### config.mk
export PLATFORM = asap7
export DESIGN_NAME = fetch_sequencer
export DESIGN_NICKNAME = d
export VERILOG_FILES = /design/src/rtl/fetch_pkg.sv /design/src/rtl/pc_counter.sv /design/src/rtl/fetch_sequencer.sv
export SDC_FILE = /design/constraint.sdc
export NUM_CORES = 1
export LEC_CHECK = 0
export BUFFER_PORTS_ARGS = -buffer_cell BUFx4_ASAP7_75t_R
export CAP_MARGIN = 10
export CELL_PAD_IN_SITES_DETAIL_PLACEMENT = 1
export CELL_PAD_IN_SITES_GLOBAL_PLACEMENT = 1
export CORE_UTILIZATION = 38
export CORNER = BC
export DETAILED_ROUTE_END_ITERATION = 10
export PLACE_DENSITY = 0.88
export SLEW_MARGIN = 20
export SYNTH_ARGS = -nofsm -noshare
export SYNTH_HDL_FRONTEND = slang
export SYNTH_HIERARCHICAL = 1
export SYNTH_MINIMUM_KEEP_SIZE = 0
export SYNTH_SLANG_ARGS = --single-unit
export TNS_END_PERCENT = 50
### constraint.sdc
# times in ps, capacitances in fF
create_clock -name CLK -period 250 [get_ports CLK]
set_input_delay 12.5 -clock CLK [delete_from_list [all_inputs] [get_ports CLK]]
set_output_delay 12.5 -clock CLK [all_outputs]
set_load 0.5 [all_outputs]
### src/rtl/fetch_pkg.sv
// Shared types and constants for the instruction-fetch stage.
package fetch_pkg;

  typedef enum logic [1:0] {
    FETCH_OP  = 2'd0,
    FETCH_IMM = 2'd1,
    EXEC      = 2'd2,
    HALTED    = 2'd3
  } fetch_state_e;

  // Opcode bit that announces a trailing immediate byte.
  localparam int IMM_BIT = 7;

  localparam logic [7:0] HALT_OP_DEFAULT = 8'h7F;

endpackage

### src/rtl/pc_counter.sv
// Program counter: async clear, synchronous load wins over count enable,
// wraps modulo 2^PC_W like a pair of cascaded 161s.
module pc_counter #(
  parameter int PC_W = 8
) (
  input  logic            clk_i,
  input  logic            clr_n_i,
  input  logic            load_i,
  input  logic [PC_W-1:0] load_val_i,
  input  logic            en_i,
  output logic [PC_W-1:0] q_o
);

  logic [PC_W-1:0] cnt_q;
  logic [PC_W-1:0] cnt_d;

  always_comb begin
    cnt_d = cnt_q;
    if (load_i) begin
      cnt_d = load_val_i;
    end else if (en_i) begin
      cnt_d = cnt_q + {{(PC_W-1){1'b0}}, 1'b1};
    end
  end

  always_ff @(posedge clk_i or negedge clr_n_i) begin
    if (!clr_n_i) begin
      cnt_q <= '0;
    end else begin
      cnt_q <= cnt_d;
    end
  end

  assign q_o = cnt_q;

endmodule

### src/rtl/fetch_sequencer.sv
// Instruction-fetch stage: walks the program ROM, latches opcode and optional
// immediate, and hands complete instructions to execute via ir_valid/exec_ready.
module fetch_sequencer
  import fetch_pkg::*;
#(
  parameter int         PC_W    = 8,
  parameter int         ROM_AW  = 11,
  parameter logic [7:0] HALT_OP = HALT_OP_DEFAULT
) (
  input  logic              CLK,
  input  logic              CLRB,
  output logic [ROM_AW-1:0] rom_a,
  output logic              rom_ceb,
  output logic              rom_oeb,
  input  logic [7:0]        rom_d,
  output logic [7:0]        ir,
  output logic [7:0]        imm,
  output logic              ir_valid,
  input  logic              exec_ready,
  input  logic              jump,
  input  logic [PC_W-1:0]   jump_addr,
  output logic [PC_W-1:0]   pc,
  output logic              halted
);

  fetch_state_e state_q, state_d;
  logic [7:0]   ir_q, ir_d;
  logic [7:0]   imm_q, imm_d;
  logic         fetching;
  logic         pc_load;

  pc_counter #(
    .PC_W(PC_W)
  ) u_pc (
    .clk_i      (CLK),
    .clr_n_i    (CLRB),
    .load_i     (pc_load),
    .load_val_i (jump_addr),
    .en_i       (fetching),
    .q_o        (pc)
  );

  always_ff @(posedge CLK or negedge CLRB) begin
    if (!CLRB) begin
      state_q <= FETCH_OP;
    end else begin
      state_q <= state_d;
    end
  end

  always_comb begin
    state_d = state_q;
    case (state_q)
      FETCH_OP: begin
        if (rom_d == HALT_OP) begin
          state_d = HALTED;
        end else if (rom_d[IMM_BIT]) begin
          state_d = FETCH_IMM;
        end else begin
          state_d = EXEC;
        end
      end
      FETCH_IMM: state_d = EXEC;
      EXEC:      if (exec_ready) state_d = FETCH_OP;
      HALTED:    state_d = HALTED;
      default:   state_d = FETCH_OP;
    endcase
  end

  always_comb begin
    fetching = (state_q == FETCH_OP) || (state_q == FETCH_IMM);
    pc_load  = (state_q == EXEC) && exec_ready && jump;
    rom_ceb  = ~(fetching & CLRB);
    rom_oeb  = ~(fetching & CLRB);
    ir_valid = (state_q == EXEC);
    halted   = (state_q == HALTED);
  end

  // rom_d is only sampled in fetch states, so a floating bus elsewhere never lands here.
  always_comb begin
    ir_d  = ir_q;
    imm_d = imm_q;
    if (state_q == FETCH_OP) begin
      ir_d  = rom_d;
      imm_d = 8'h00;
    end else if (state_q == FETCH_IMM) begin
      imm_d = rom_d;
    end
  end

  always_ff @(posedge CLK or negedge CLRB) begin
    if (!CLRB) begin
      ir_q  <= 8'h00;
      imm_q <= 8'h00;
    end else begin
      ir_q  <= ir_d;
      imm_q <= imm_d;
    end
  end

  assign ir    = ir_q;
  assign imm   = imm_q;
  assign rom_a = {{(ROM_AW-PC_W){1'b0}}, pc};

endmodule

Word level (Yosys, flattened, before mapping) --
Index checks and enable logic that the tools add are counted.
Operators by class: add/sub/neg operators 1, multipliers 0, divide/modulo/power cells 0, magnitude comparators 0, equal/unequal tests 5, shifts and indexed selects 0, mux-type cells 8, bitwise logic cells 2, reductions and logical operators 6
Operators by type and width (count):
- 8-bit two-way mux | 4
- 8-bit by 1-bit adder with 8-bit output (second input constant) | 1
- 8-bit by 7-bit equality test with 1-bit output (second input constant) | 1
- 2-bit one-hot mux with 4 select lines | 1
- 2-bit two-way mux | 3
- 2-bit equality test (second input constant) | 2
- 2-bit nonzero test | 2
- 2-bit by 1-bit equality test with 1-bit output (second input constant) | 1
- 1-bit logical AND | 2
- 2-bit logical NOT | 1
- 2-bit by 1-bit != test with 1-bit output (second input constant) | 1
- 1-bit bitwise AND | 1
- 1-bit logical OR | 1
- 1-bit NOT | 1
Storage, ports and cells: register bits after elaboration 26, latch bits 0, RAM bits 0, bits in read-only memories 0, input bits 20, output and inout port bits 39, logic and storage cells 26, memories kept 0

Depth between registers and ports, before layout --
Gate-level depths: netlist (run 1).
word-level depth 4, mapped depth 6

Modules after synthesis --
The synthesis (run 1) kept the hierarchy.
Modules (own cells, without submodules):
- fetch_sequencer | times used 1, cells an instance 88, area each 12.728 um2, sequential area each 6.823 um2
- pc_counter | times used 1, cells an instance 50, area each 6.809 um2, sequential area each 3.033 um2

Least setup slack after synthesis (run 1) --
OpenSTA, ideal clock, no wires.
path type register to register, from register state_q[1], to register u_pc.cnt_q[5], in the netlist u_pc/q_o[5], setup time 5.3 ps, data arrival time 193.3 ps, required time 244.7 ps, slack 51.4 ps, cell stages (with the launch flop) 7, path buffers 0, cells stage by stage DFFASRHQNx1 INVx1 AND2x2 AND3x1 INVx1 AND2x2 AO22x2
Between the ends: cells in the longest elaborated chain, start to end 4, elaborated cells between the ends (all ways) 8, those cells by class 2 x eq/ne; 1 x mux; 5 x reduce/logical
Ends and longest elaborated chain:
- from (decl) | line fetch_sequencer.sv:26 | fetch_state_e state_q, state_d;
- from (signal assigned) | line fetch_sequencer.sv:47 | state_q <= state_d;
- 2-bit equality test *
- via ir_valid | line fetch_sequencer.sv:18 | output logic ir_valid,
- 1-bit logical AND * (2 in series) | line fetch_sequencer.sv:72 | pc_load = (state_q == EXEC) && exec_ready && jump;
- via pc_load | line fetch_sequencer.sv:30 | logic pc_load;
- 8-bit two-way mux / 2-bit nonzero test (equally long branches)
- to (signal assigned) | line pc_counter.sv:30 | cnt_q <= cnt_d;
- to (decl) | line pc_counter.sv:14 | logic [PC_W-1:0] cnt_q;
Mark *: on every way through the listed nets, which the timed path passes. The rest lies on a longest branch. A chain may end at the register's enable or synchronous reset.

Worst setup path after layout (run 1) --
from register state_q[1], to register u_pc.cnt_q[5], in the netlist u_pc/q_o[5]
Between the ends: cells in the longest elaborated chain, start to end 4, elaborated cells between the ends (all ways) 8, those cells by class 2 x eq/ne; 1 x mux; 5 x reduce/logical
Ends and longest elaborated chain (line):
- 2-bit equality test * | fetch_sequencer.sv:72
- 1-bit logical AND * (2 in series) | fetch_sequencer.sv:72
- via pc_load | fetch_sequencer.sv:30
- 8-bit two-way mux / 2-bit nonzero test (equally long branches)
Marks and branches as above.

==> results of run 1 <==
-- worst reg2reg max path: stages, from the launching register on --
cell and delay (ps):
DFFASRHQNx1 48, INVx1 29, AND2x2 24, AND3x1 34, INVx1 30, AND2x2 24, AO22x2 18
-- registers in the layout, summed over array words and instances, names as in the netlist --
name      flops
state_q       2
imm           8
u_pc/q_o      8
ir            8
-- routing by layer --
layer  part of all wire [%]  wire length (um)  vias up  global-route usage, %
M1                        -                 -      572                      -
M2                       33               146      777                   13.0
M3                       51               223      111                   13.1
M4                      6.9                30       50                   1.63
M5                      8.5                37        0                   4.40
M6                        0                 0        0                      0
M7                        0                 0        -                      0
-- layout by cell type (no fill, tap or decap), types with 2 or more instances in the layout --
| cell type | synthesis | layout |
|---|---|---|
| AND3x1 | 4 | 4 |
| AO22x1 | 8 | 8 |
| AND2x2 | 8 | 8 |
| BUFx2 | 12 | 21 |
| OR5x1 | 2 | 2 |
| XNOR2x1 | 2 | 2 |
| TIEHIx1 | 2 | 26 |
| NOR2x2 | 2 | 2 |
| INVx1 | 27 | 27 |
| DFFASRHQNx1 | 26 | 26 |
| TIELOx1 | 1 | 3 |
| BUFx4 | 0 | 55 |
| NOR2x1 | 9 | 9 |
| NAND2x1 | 3 | 3 |
| OR4x1 | 2 | 2 |
| AO21x1 | 18 | 18 |
| XNOR2x2 | 3 | 3 |
| AO21x2 | 2 | 2 |
-- power breakdown --
group / internal [mW] / total (mW) / leakage [nW] / switching, mW
registers: 0.265 / 0.324 / 2.92 / 0.0591
clock network: 0.0166 / 0.0609 / 0.130 / 0.0444
logic: 0.314 / 0.502 / 10.2 / 0.188
total: 0.595 / 0.887 / 13.3 / 0.292
-- how the worst max path moves through the flow --
stage                     slack [ps]           to  cells after the start
after detailed placement          46  u_pc/q_o[5]                      6
final                             46  u_pc/q_o[5]                      6
after global routing              37  u_pc/q_o[5]                      6
after floorplan                   51  u_pc/q_o[5]                      6
after CTS                         45  u_pc/q_o[5]                      6
after global placement            52  u_pc/q_o[5]                      6
-- cell families after synthesis --
| kind of cell | count (synthesis) |
|---|---|
| buf+inv | 41 |
| compound gates | 30 |
| xor+xnor | 5 |
| flops | 26 |
| simple gates | 33 |
| other cells | 3 |
-- Yosys cell counts --
cell type | number | share of area (%)
OR4x1 | 2 | 1.0
OR5x1 | 2 | 1.2
NAND2x1 | 3 | 1.3
AND2x2 | 8 | 3.6
AO22x2 | 1 | 0.75
OAI21x1 | 1 | 0.60
TIEHIx1 | 2 | 0.45
XNOR2x1 | 2 | 1.8
XNOR2x2 | 3 | 2.5
AND4x1 | 1 | 0.52
AO21x2 | 2 | 1.0
OR3x1 | 1 | 0.45
AND3x1 | 4 | 1.8
BUFx2 | 12 | 4.5
BUFx6f | 1 | 0.75
INVx1 | 27 | 6.0
AO22x1 | 8 | 5.4
NOR2x2 | 2 | 1.5
TIELOx1 | 1 | 0.22
AO21x1 | 18 | 8.1
DFFASRHQNx1 | 26 | 50
NOR2x1 | 9 | 4.0
BUFx12f | 1 | 1.3
AND2x4 | 1 | 0.75
-- what timing repair did --
item	in CTS	in global routing
endpoints found under the hold margin	46	4
resized for setup	0	0
hold buffers	14	4
-- through the flow --
step / utilization, % / setup slack, ps / area, um2
after CTS: 55.7 / 44.8 / 27.8
after global placement: 53.2 / 51.8 / 26.6
final: 56.2 / 46.0 / 28.1
after global routing: 56.2 / 37.1 / 28.1
after detailed placement: 53.2 / 46.3 / 26.6
after floorplan: - / 51.4 / 20.7
-- area by class of cell --
class                      count  area share, %
sequential                    26           35.0
tap                           52           5.39
multi-input combinational     68           25.2
inverter                      27           4.20
timing repair buffer          74           24.9
tie                           29           4.51
clock buffer                   3          0.777
==> flow_metrics.env, run 1 <==
export IMPL_status="completed"
export IMPL_fill_cells=383
export IMPL_synthCells=138
export IMPL_fin_nets=249
export IMPL_arrival_ps=243
export IMPL_peakVddDrop_mv=5.34
export IMPL_ios=59
export IMPL_grt_pass1_vias=1509
export IMPL_core_area_um2=50.0
export IMPL_start_util_pct=39.0
export IMPL_fmax_mhz=4900
export IMPL_postCtsSetupBuffers=0
export IMPL_reg2reg_to="u_pc/q_o[5]"
export IMPL_netlist_area_um2=19.5
export IMPL_crit_required_ps=289
export IMPL_h_tree_depth=1
export IMPL_cts_made_buffers=3
export IMPL_yosysWarnings=33
export IMPL_min_to="u_pc/q_o[3]"
export IMPL_dp_cells=258
export IMPL_multi_input_area_um2=7.09
export IMPL_hold_class="in2reg"
export IMPL_diodes=0
export IMPL_start_kind="flop"
export IMPL_wl_per_cell_um=1.57
export IMPL_clock_sinks=26
export IMPL_ff_latch_area_um2=9.86
export IMPL_viasPerCell=5.41
export IMPL_root_buffer="BUFx2"
export IMPL_hold_path_startpoint="jump_addr[3]"
export IMPL_grt_max_degree=27
export IMPL_finalHoldViolations=0
export IMPL_route_detailed_drc=0
export IMPL_worstRegToRegCells=6
export IMPL_drv_slew=0
export IMPL_synth_xor_area_share_pct=4.25
export IMPL_clk_path_buf_depth=2
export IMPL_drive_above_1_share_pct=41.4
export IMPL_synthDistinctLibCells=24
export IMPL_r2r_setup_slack_ps=46
export IMPL_first_pass_iters=2
export IMPL_final_cell_count_no_fill=279
export IMPL_fin_crit_ps=204
export IMPL_die_h_um=9.17
export IMPL_antenna_left=0
export IMPL_end_kind="flop"
export IMPL_p_total_uw=887
export IMPL_max_cap_violations=0
export IMPL_synth_adder_area_share_pct=0
export IMPL_tightest_slew_ps=87.2
export IMPL_crit_fanout=11
export IMPL_critPathTopFamily="simple AND/OR/NAND/NOR gates"
export IMPL_fin_crit_sh_pct=81.6
export IMPL_finalWirelength_um=437
export IMPL_grt_use_total_pct=6.54
export IMPL_cts_tree="built"
export IMPL_tns_ps=0
export IMPL_cpPeakStageDelay_ps=48
export IMPL_synth_seq_cells=26
export IMPL_synth_compound_area_share_pct=15.8
export IMPL_io_buffer_count=55
export IMPL_worstPathCellList="INVx1 -> AND2x2 -> AND3x1 -> INVx1 -> AND2x2 -> AO22x2"
export IMPL_yosysSeqAreaShare_pct=50.4
export IMPL_rsz0062_at_grt="no"
export IMPL_p_per_area_nw_per_um2=31500
export IMPL_crit_slowest_cell="DFFASRHQNx1"
export IMPL_overflow=0
export IMPL_grt_pass1_wl_um=699
export IMPL_clk_pin_slew_ps=31
export IMPL_die_w_um=9.17
export IMPL_synth_comb_area_leader="simple AND/OR/NAND/NOR gates"
export IMPL_synth_avg_cell_area_um2=0.142
export IMPL_worstSkewPairLatency_ps=37
export IMPL_holdWs_ps=1.73
export IMPL_rows=26
export IMPL_crit_start="state_q[1]"
export IMPL_area_growth_pct=44.0
export IMPL_drtIter0Drc=24
export IMPL_setup_violations=0
export IMPL_fin_skew_ps=3.62
export IMPL_design_die_area_um2=84.1
export IMPL_synth_simple_area_share_pct=16.2
export IMPL_vias=1510
export IMPL_routabilityCongestion=0.513
export IMPL_p_leak_nw=13.3
export IMPL_max_slew_margin_pct=72.7
export IMPL_whs_path_depth=3
export IMPL_crit_buf_inv=2
export IMPL_detailed_place_hpwl_um=340
export IMPL_r2r_start="state_q[1]"
export IMPL_critPathKind="reg2reg"
(Power assumes the default switching activity.)
==> inputs of run 2 (changes only) <==
--- a/config.mk
+++ b/config.mk
@@ -9,10 +9,10 @@
 export CAP_MARGIN = 10
 export CELL_PAD_IN_SITES_DETAIL_PLACEMENT = 1
 export CELL_PAD_IN_SITES_GLOBAL_PLACEMENT = 1
-export CORE_UTILIZATION = 38
+export CORE_UTILIZATION = 34
 export CORNER = BC
 export DETAILED_ROUTE_END_ITERATION = 10
-export PLACE_DENSITY = 0.88
+export PLACE_DENSITY = 0.83
 export SLEW_MARGIN = 20
 export SYNTH_ARGS = -nofsm -noshare
 export SYNTH_HDL_FRONTEND = slang
==> constraint.sdc (replaced) <==
# times in ps, capacitances in fF
create_clock -name CLK -period 180 [get_ports CLK]
set_input_delay 9 -clock CLK [delete_from_list [all_inputs] [get_ports CLK]]
set_output_delay 9 -clock CLK [all_outputs]
set_load 0.5 [all_outputs]
==> run 2 against run 1 <==
  * Critical path depth shrank 1
  * Critical endpoint is now u_pc/q_o[4]
  * Clock-buffer cell count unchanged
  * Routed wire length rose by 4.1%
  * Maximum frequency up 25%
  * First-iteration DRC count fell by 17%
  * Clock skew decreased by 0.29 ps
  * Combinational power increased by 50%
  * The flow now finishes with violations (negative hold slack)
  * Sequential share of layout area shrank 1.9 points
  * Largest power group unchanged
  * Hold slack got worse by 1.8 ps
  * Final area grew 5.6%
==> flow_metrics.env, run 2 (synthesis gave the netlist of run 1 again) <==
export IMPL_root_buffer="BUFx2"
export IMPL_drtIter0Drc=20
export IMPL_post_route_cell_area_um2=29.7
export IMPL_start_kind="flop"
export IMPL_holdWs_ps=-0.0681
export IMPL_drv_slew=0
export IMPL_p_per_area_nw_per_um2=43200
export IMPL_drive_above_1_share_pct=46.5
export IMPL_diodes=0
export IMPL_first_pass_iters=2
export IMPL_core_area_um2=54.7
export IMPL_worstPathCellList="BUFx3 -> INVx1 -> OR5x1 -> XNOR2x2 -> AO21x1"
export IMPL_r2r_setup_slack_ps=16
export IMPL_max_slew_margin_pct=72.3
export IMPL_m2_usage_pct=12.1
export IMPL_max_cap_violations=0
export IMPL_reg2reg_to="u_pc/q_o[4]"
export IMPL_min_to="state_q[1]"
export IMPL_arrival_ps=191
export IMPL_finalHoldViolations=1
export IMPL_design_die_area_um2=91.8
export IMPL_io_buffer_count=55
export IMPL_setup_ws_ps=16.4
export IMPL_cts_tree="built"
export IMPL_grt_use_total_pct=6.35
export IMPL_worstRegToRegCells=5
export IMPL_tightest_slew_ps=88.6
export IMPL_postCtsSetupBuffers=0
export IMPL_fin_crit_ps=164
export IMPL_grt_pass1_vias=1597
export IMPL_fin_crit_sh_pct=90.9
export IMPL_clock_sinks=26
export IMPL_clk_pin_slew_ps=34
export IMPL_grt_max_degree=27
export IMPL_overflow=0
export IMPL_worstSkewPairLatency_ps=37
export IMPL_hold_class="in2reg"
export IMPL_vias=1594
export IMPL_rows=27
export IMPL_die_w_um=9.58
export IMPL_crit_fanout=5
export IMPL_pre_cts_slack_ps=20.4
export IMPL_route_detailed_drc=0
export IMPL_antenna_left=0
export IMPL_tns_ps=0
export IMPL_crit_slowest_cell="DFFASRHQNx1"
export IMPL_routabilityCongestion=0.515
export IMPL_gr_max_usage_layer="M3"
export IMPL_cpPeakStageDelay_ps=50
export IMPL_viasPerCell=5.33
export IMPL_violations="negative hold slack"
export IMPL_hold_path_startpoint="exec_ready"
export IMPL_clk_path_buf_depth=2
export IMPL_h_tree_depth=1
export IMPL_start_util_pct=35.7
export IMPL_cts_made_buffers=3
export IMPL_crit_required_ps=207
export IMPL_detailed_place_hpwl_um=340
export IMPL_status="complete, but fails checks"
export IMPL_peakVddDrop_mv=9.30
export IMPL_p_leak_nw=14.4
export IMPL_wl_per_cell_um=1.52
export IMPL_grt_pass1_wl_um=732
export IMPL_layout_commonest_cell="BUFx4"
export IMPL_setup_violations=0
export IMPL_finalWirelength_um=455
export IMPL_m3_usage_pct=14.0
export IMPL_fin_nets=266
export IMPL_dpl_cell_area_um2=27.2
export IMPL_m4_usage_pct=1.64
export IMPL_final_cell_mix="55 x BUFx4, 33 x BUFx2, 26 x INVx1, 26 x DFFASRHQNx1, 26 x TIEHIx1"
export IMPL_ios=59
export IMPL_die_h_um=9.58
export IMPL_r2r_start="state_q[1]"
export IMPL_end_kind="flop"
export IMPL_rsz0062_at_grt="no"
export IMPL_fin_skew_ps=3.34
export IMPL_critPathKind="reg2reg"
export IMPL_area_growth_pct=52.1
export IMPL_fmax_mhz=6110
export IMPL_whs_path_depth=4
run 2: worst max-delay path by stage:
stage | start | to | cells past startpoint
after floorplan | state_q[1] | u_pc/q_o[5] | 6
final | state_q[1] | u_pc/q_o[4] | 5
after global routing | state_q[1] | u_pc/q_o[2] | 6
after CTS | u_pc/q_o[2] | u_pc/q_o[7] | 4
after detailed placement | state_q[1] | u_pc/q_o[4] | 5
after global placement | u_pc/q_o[2] | u_pc/q_o[7] | 4
run 2: metal layers:
metal	part of all wire (%)	vias up	wire length (um)
M2	34	850	153
M5	7.9	0	36
M3	51	93	230
M7	0	-	0
M6	0	0	0
M1	-	609	-
M4	7.7	42	35
run 2: critical path: cells and delay by family, from the launching register on:
kind / cells / cell delay [ps]
simple gates: 1 / 36
compound gates: 1 / 13
xor+xnor: 1 / 21
buf+inv: 2 / 32
flops: 1 / 50
run 2: repair_timing:
action                                 CTS  global route
endpoints found under the hold margin   52             0
hold buffers                            30             0
gates resized for setup                  0             0
run 2: where the power goes:
group	total [mW]	switching [mW]	internal (mW)	leakage, nW
clock	0.0975	0.0711	0.0264	0.179
combinational	0.753	0.287	0.467	11.3
sequential	0.434	0.0659	0.368	2.92
total	1.28	0.424	0.861	14.4
run 2: area by class of cell:
cell class,count,area (um2)
clock buffer,3,0.219
tie,29,1.27
inverter,27,1.20
tap,54,1.57
timing repair buffer,91,8.33
sequential,26,9.86
fill,397,25.0
clock inverter,1,0.0729
multi-input combinational,68,7.20
run 2: per-stage QoR:
stage	power, mW	utilization, %	instances	hold slack [ps]
detailed placement	1.18	49.8	265	17.5
global placement	1.18	49.8	265	18.9
global route	1.33	54.3	299	0.197
CTS	1.29	54.3	299	0.347
floorplan	0.886	-	164	-7.90
finish	1.28	54.3	299	-0.0681
==> inputs of run 3 (changes only) <==
--- a/config.mk
+++ b/config.mk
@@ -5,18 +5,19 @@
 export SDC_FILE = /design/constraint.sdc
 export NUM_CORES = 1
 export LEC_CHECK = 0
+export ABC_AREA = 1
 export BUFFER_PORTS_ARGS = -buffer_cell BUFx4_ASAP7_75t_R
 export CAP_MARGIN = 10
 export CELL_PAD_IN_SITES_DETAIL_PLACEMENT = 1
 export CELL_PAD_IN_SITES_GLOBAL_PLACEMENT = 1
-export CORE_UTILIZATION = 34
+export CORE_UTILIZATION = 35
 export CORNER = BC
 export DETAILED_ROUTE_END_ITERATION = 10
-export PLACE_DENSITY = 0.83
+export PLACE_DENSITY = 0.84
 export SLEW_MARGIN = 20
 export SYNTH_ARGS = -nofsm -noshare
 export SYNTH_HDL_FRONTEND = slang
 export SYNTH_HIERARCHICAL = 1
 export SYNTH_MINIMUM_KEEP_SIZE = 0
 export SYNTH_SLANG_ARGS = --single-unit
-export TNS_END_PERCENT = 50
+export TNS_END_PERCENT = 5
==> run 3 against run 2 <==
  * The flow now finishes without violations
  * Sequential power barely moved
  * Die area rose by 5.1%
  * Largest cell class unchanged
  * Highest routed layer unchanged
  * Critical path type unchanged
  * Via count rose by 6.0%
  * Clock-buffer cell count did not move
  * Power rose by 4.7%
  * Clock skew rose by 0.83 ps
==> flow_metrics.env, run 3 <==
export IMPL_status="completed"
export IMPL_holdWs_ps=4.74
export IMPL_start_kind="flop"
export IMPL_tightest_slew_ps=87.6
export IMPL_yosysMostFrequentCell="DFFASRHQNx1"
export IMPL_drv_slew=0
export IMPL_first_pass_iters=2
export IMPL_setup_violations=0
export IMPL_postCtsSetupBuffers=0
export IMPL_detailed_place_hpwl_um=381
export IMPL_grt_pass1_vias=1724
export IMPL_critPathKind="reg2reg"
export IMPL_grt_use_total_pct=6.44
export IMPL_crit_slowest_cell="DFFASRHQNx1"
export IMPL_synth_seq_cells=26
export IMPL_arrival_ps=196
export IMPL_wl_per_cell_um=1.60
export IMPL_post_route_cell_area_um2=31.5
export IMPL_layout_commonest_cell="BUFx4"
export IMPL_max_slew_margin_pct=72.6
export IMPL_core_area_um2=58.8
export IMPL_netlist_area_um2=21.4
export IMPL_cp_num_cells=7
export IMPL_clk_path_buf_depth=2
export IMPL_fmax_mhz=5850
export IMPL_area_growth_pct=47.3
export IMPL_finalHoldViolations=0
export IMPL_io_buffer_count=55
export IMPL_grt_pass1_wl_um=808
export IMPL_hold_class="in2async"
export IMPL_peakVddDrop_mv=7.58
export IMPL_h_tree_depth=1
export IMPL_die_w_um=9.82
export IMPL_synthDistinctLibCells=27
export IMPL_fill_cells=439
export IMPL_crit_fanout=7
export IMPL_design_die_area_um2=96.4
export IMPL_critPathTopFamily="flip-flops"
export IMPL_synth_avg_cell_area_um2=0.143
export IMPL_dpl_cell_area_um2=28.8
export IMPL_netlist_top_cells_area="DFFASRHQNx1 46%, AO22x1 8.0%, INVx1 5.1%"
export IMPL_worstSkewPairLatency_ps=38
export IMPL_rows=28
export IMPL_diodes=0
export IMPL_routabilityCongestion=0.509
export IMPL_grt_max_degree=27
export IMPL_end_kind="flop"
export IMPL_final_cell_mix="55 x BUFx4, 36 x BUFx2, 26 x DFFASRHQNx1, 26 x TIEHIx1, 25 x INVx1"
export IMPL_crit_buf_inv=3
export IMPL_finalWirelength_um=500
export IMPL_antenna_left=0
export IMPL_synthCells=150
export IMPL_vias=1689
export IMPL_yosys_area_top_type="DFFASRHQNx1"
export IMPL_ys_flop_type="DFFASRHQNx1"
export IMPL_cts_made_buffers=3
export IMPL_yosysSeqAreaShare_pct=46.0
export IMPL_route_detailed_drc=0
export IMPL_worstPathCellList="INVx2 -> NAND2x1 -> INVx3 -> AND3x2 -> BUFx3 -> AO22x1 -> AO21x2"
export IMPL_clock_sinks=26
export IMPL_fin_crit_sh_pct=95.0
export IMPL_cts_tree="built"
export IMPL_fin_crit_ps=171
export IMPL_worstRegToRegCells=7
export IMPL_drive_above_1_share_pct=45.9
export IMPL_die_h_um=9.82
export IMPL_overflow=0
export IMPL_max_cap_violations=0
export IMPL_p_leak_nw=15.2
export IMPL_start_util_pct=36.4
export IMPL_p_per_area_nw_per_um2=42600
export IMPL_fin_skew_ps=4.17
export IMPL_yosysWarnings=33
export IMPL_async_flop_share_pct=100
export IMPL_fin_nets=278
export IMPL_root_buffer="BUFx2"
export IMPL_crit_required_ps=205
export IMPL_synth_top_area_share_pct=46.0
export IMPL_rsz0062_at_grt="no"
export IMPL_viasPerCell=5.40
export IMPL_synthTopCellsByCount="26 x DFFASRHQNx1, 25 x INVx1, 13 x AO22x1"
export IMPL_drtIter0Drc=26
export IMPL_clk_pin_slew_ps=34
export IMPL_ios=59
export IMPL_cpPeakStageDelay_ps=51
## run 3: cell types whose count changed in the layout (fill, tap and decap cells not counted), moves of 3 or more
cell     delta
NOR2x1      -5
AO22x1      +5
AO21x1      -7
XNOR2x2     -3
NAND2x2     +3
OAI21x1     +6
AND3x1      +4
NAND2x1     +4
AOI21x1     +4
AND2x2      -6
BUFx2       +3
## run 3: path summary, 6_finish.rpt
check	start	to	slack [ps]
max reg2reg	state_q[1]	u_pc/q_o[4]	9
max in group asynchronous	CLRB	u_pc/q_o[1]	150
min	CLRB	imm[1]	5
max	state_q[1]	u_pc/q_o[4]	9
min in group CLK	rom_d[1]	ir[1]	9
min reg2reg	ir[6]	ir[6]	38
## run 3: kinds of logic after synthesis
kind of cell	count (synthesis)	synth area share, %
AO/OA/AOI/OAI	41	21.9
other	3	0.613
AND/OR/NAND/NOR	32	16.2
XOR/XNOR	3	2.32
flip-flops	26	46.0
buffers and inverters	45	12.9
## run 3: power breakdown
part	internal (mW)	switching (mW)	total (mW)
Clock	0.0263	0.0685	0.0947
Combinational	0.457	0.359	0.816
Sequential	0.360	0.0739	0.434
Total	0.844	0.501	1.34
## run 3: repair_timing
| item | in CTS | in global routing |
|---|---|---|
| endpoints found under the setup margin | 0 | 5 |
| hold buffers | 33 | 0 |
| hold endpoints to repair | 52 | 0 |
| gates resized for setup | 0 | 1 |
## run 3: stage by stage
step | cells | util, % | worst slack (ps) | TNS, ps | power (mW)
CTS | 313 | 53.6 | 2.97 | 0 | 1.35
global route | 313 | 53.6 | 2.45 | 0 | 1.40
floorplan | 176 | - | -19.6 | -96.7 | 0.947
detailed placement | 276 | 49.0 | 9.91 | 0 | 1.24
global placement | 276 | 49.0 | 12.9 | 0 | 1.23
finish | 313 | 53.6 | 9.07 | 0 | 1.34
## run 3: worst register-to-register path, stage by stage, from the launching register on
cell         delay [ps]
DFFASRHQNx1          51
INVx2                10
NAND2x1              10
INVx3                 8
AND3x2               28
BUFx3                21
AO22x1               19
AO21x2               12
## run 3: metal layers
metal  share of wire (%)  track usage [%]  routed length [um]  vias up
M1                     -                -                   -      652
M2                    37             13.3                 184      900
M3                    50             13.3                 252       95
M4                   7.2             2.00                  36       42
M5                   5.6             2.65                  28        0
M6                     0                0                   0        0
M7                     0                0                   0        -
## run 3: cell type report
cell class                      count  area, um2  share of cell area (%)
Clock inverter                      1     0.0729                   0.231
Inverter                           30       1.44                    4.58
Sequential cell                    26       9.86                    31.3
Timing Repair Buffer               92       8.37                    26.5
Clock buffer                        3      0.219                   0.693
Tie cell                           29       1.27                    4.02
Multi-Input combinational cell     76       8.68                    27.5
Tap cell                           56       1.63                    5.18
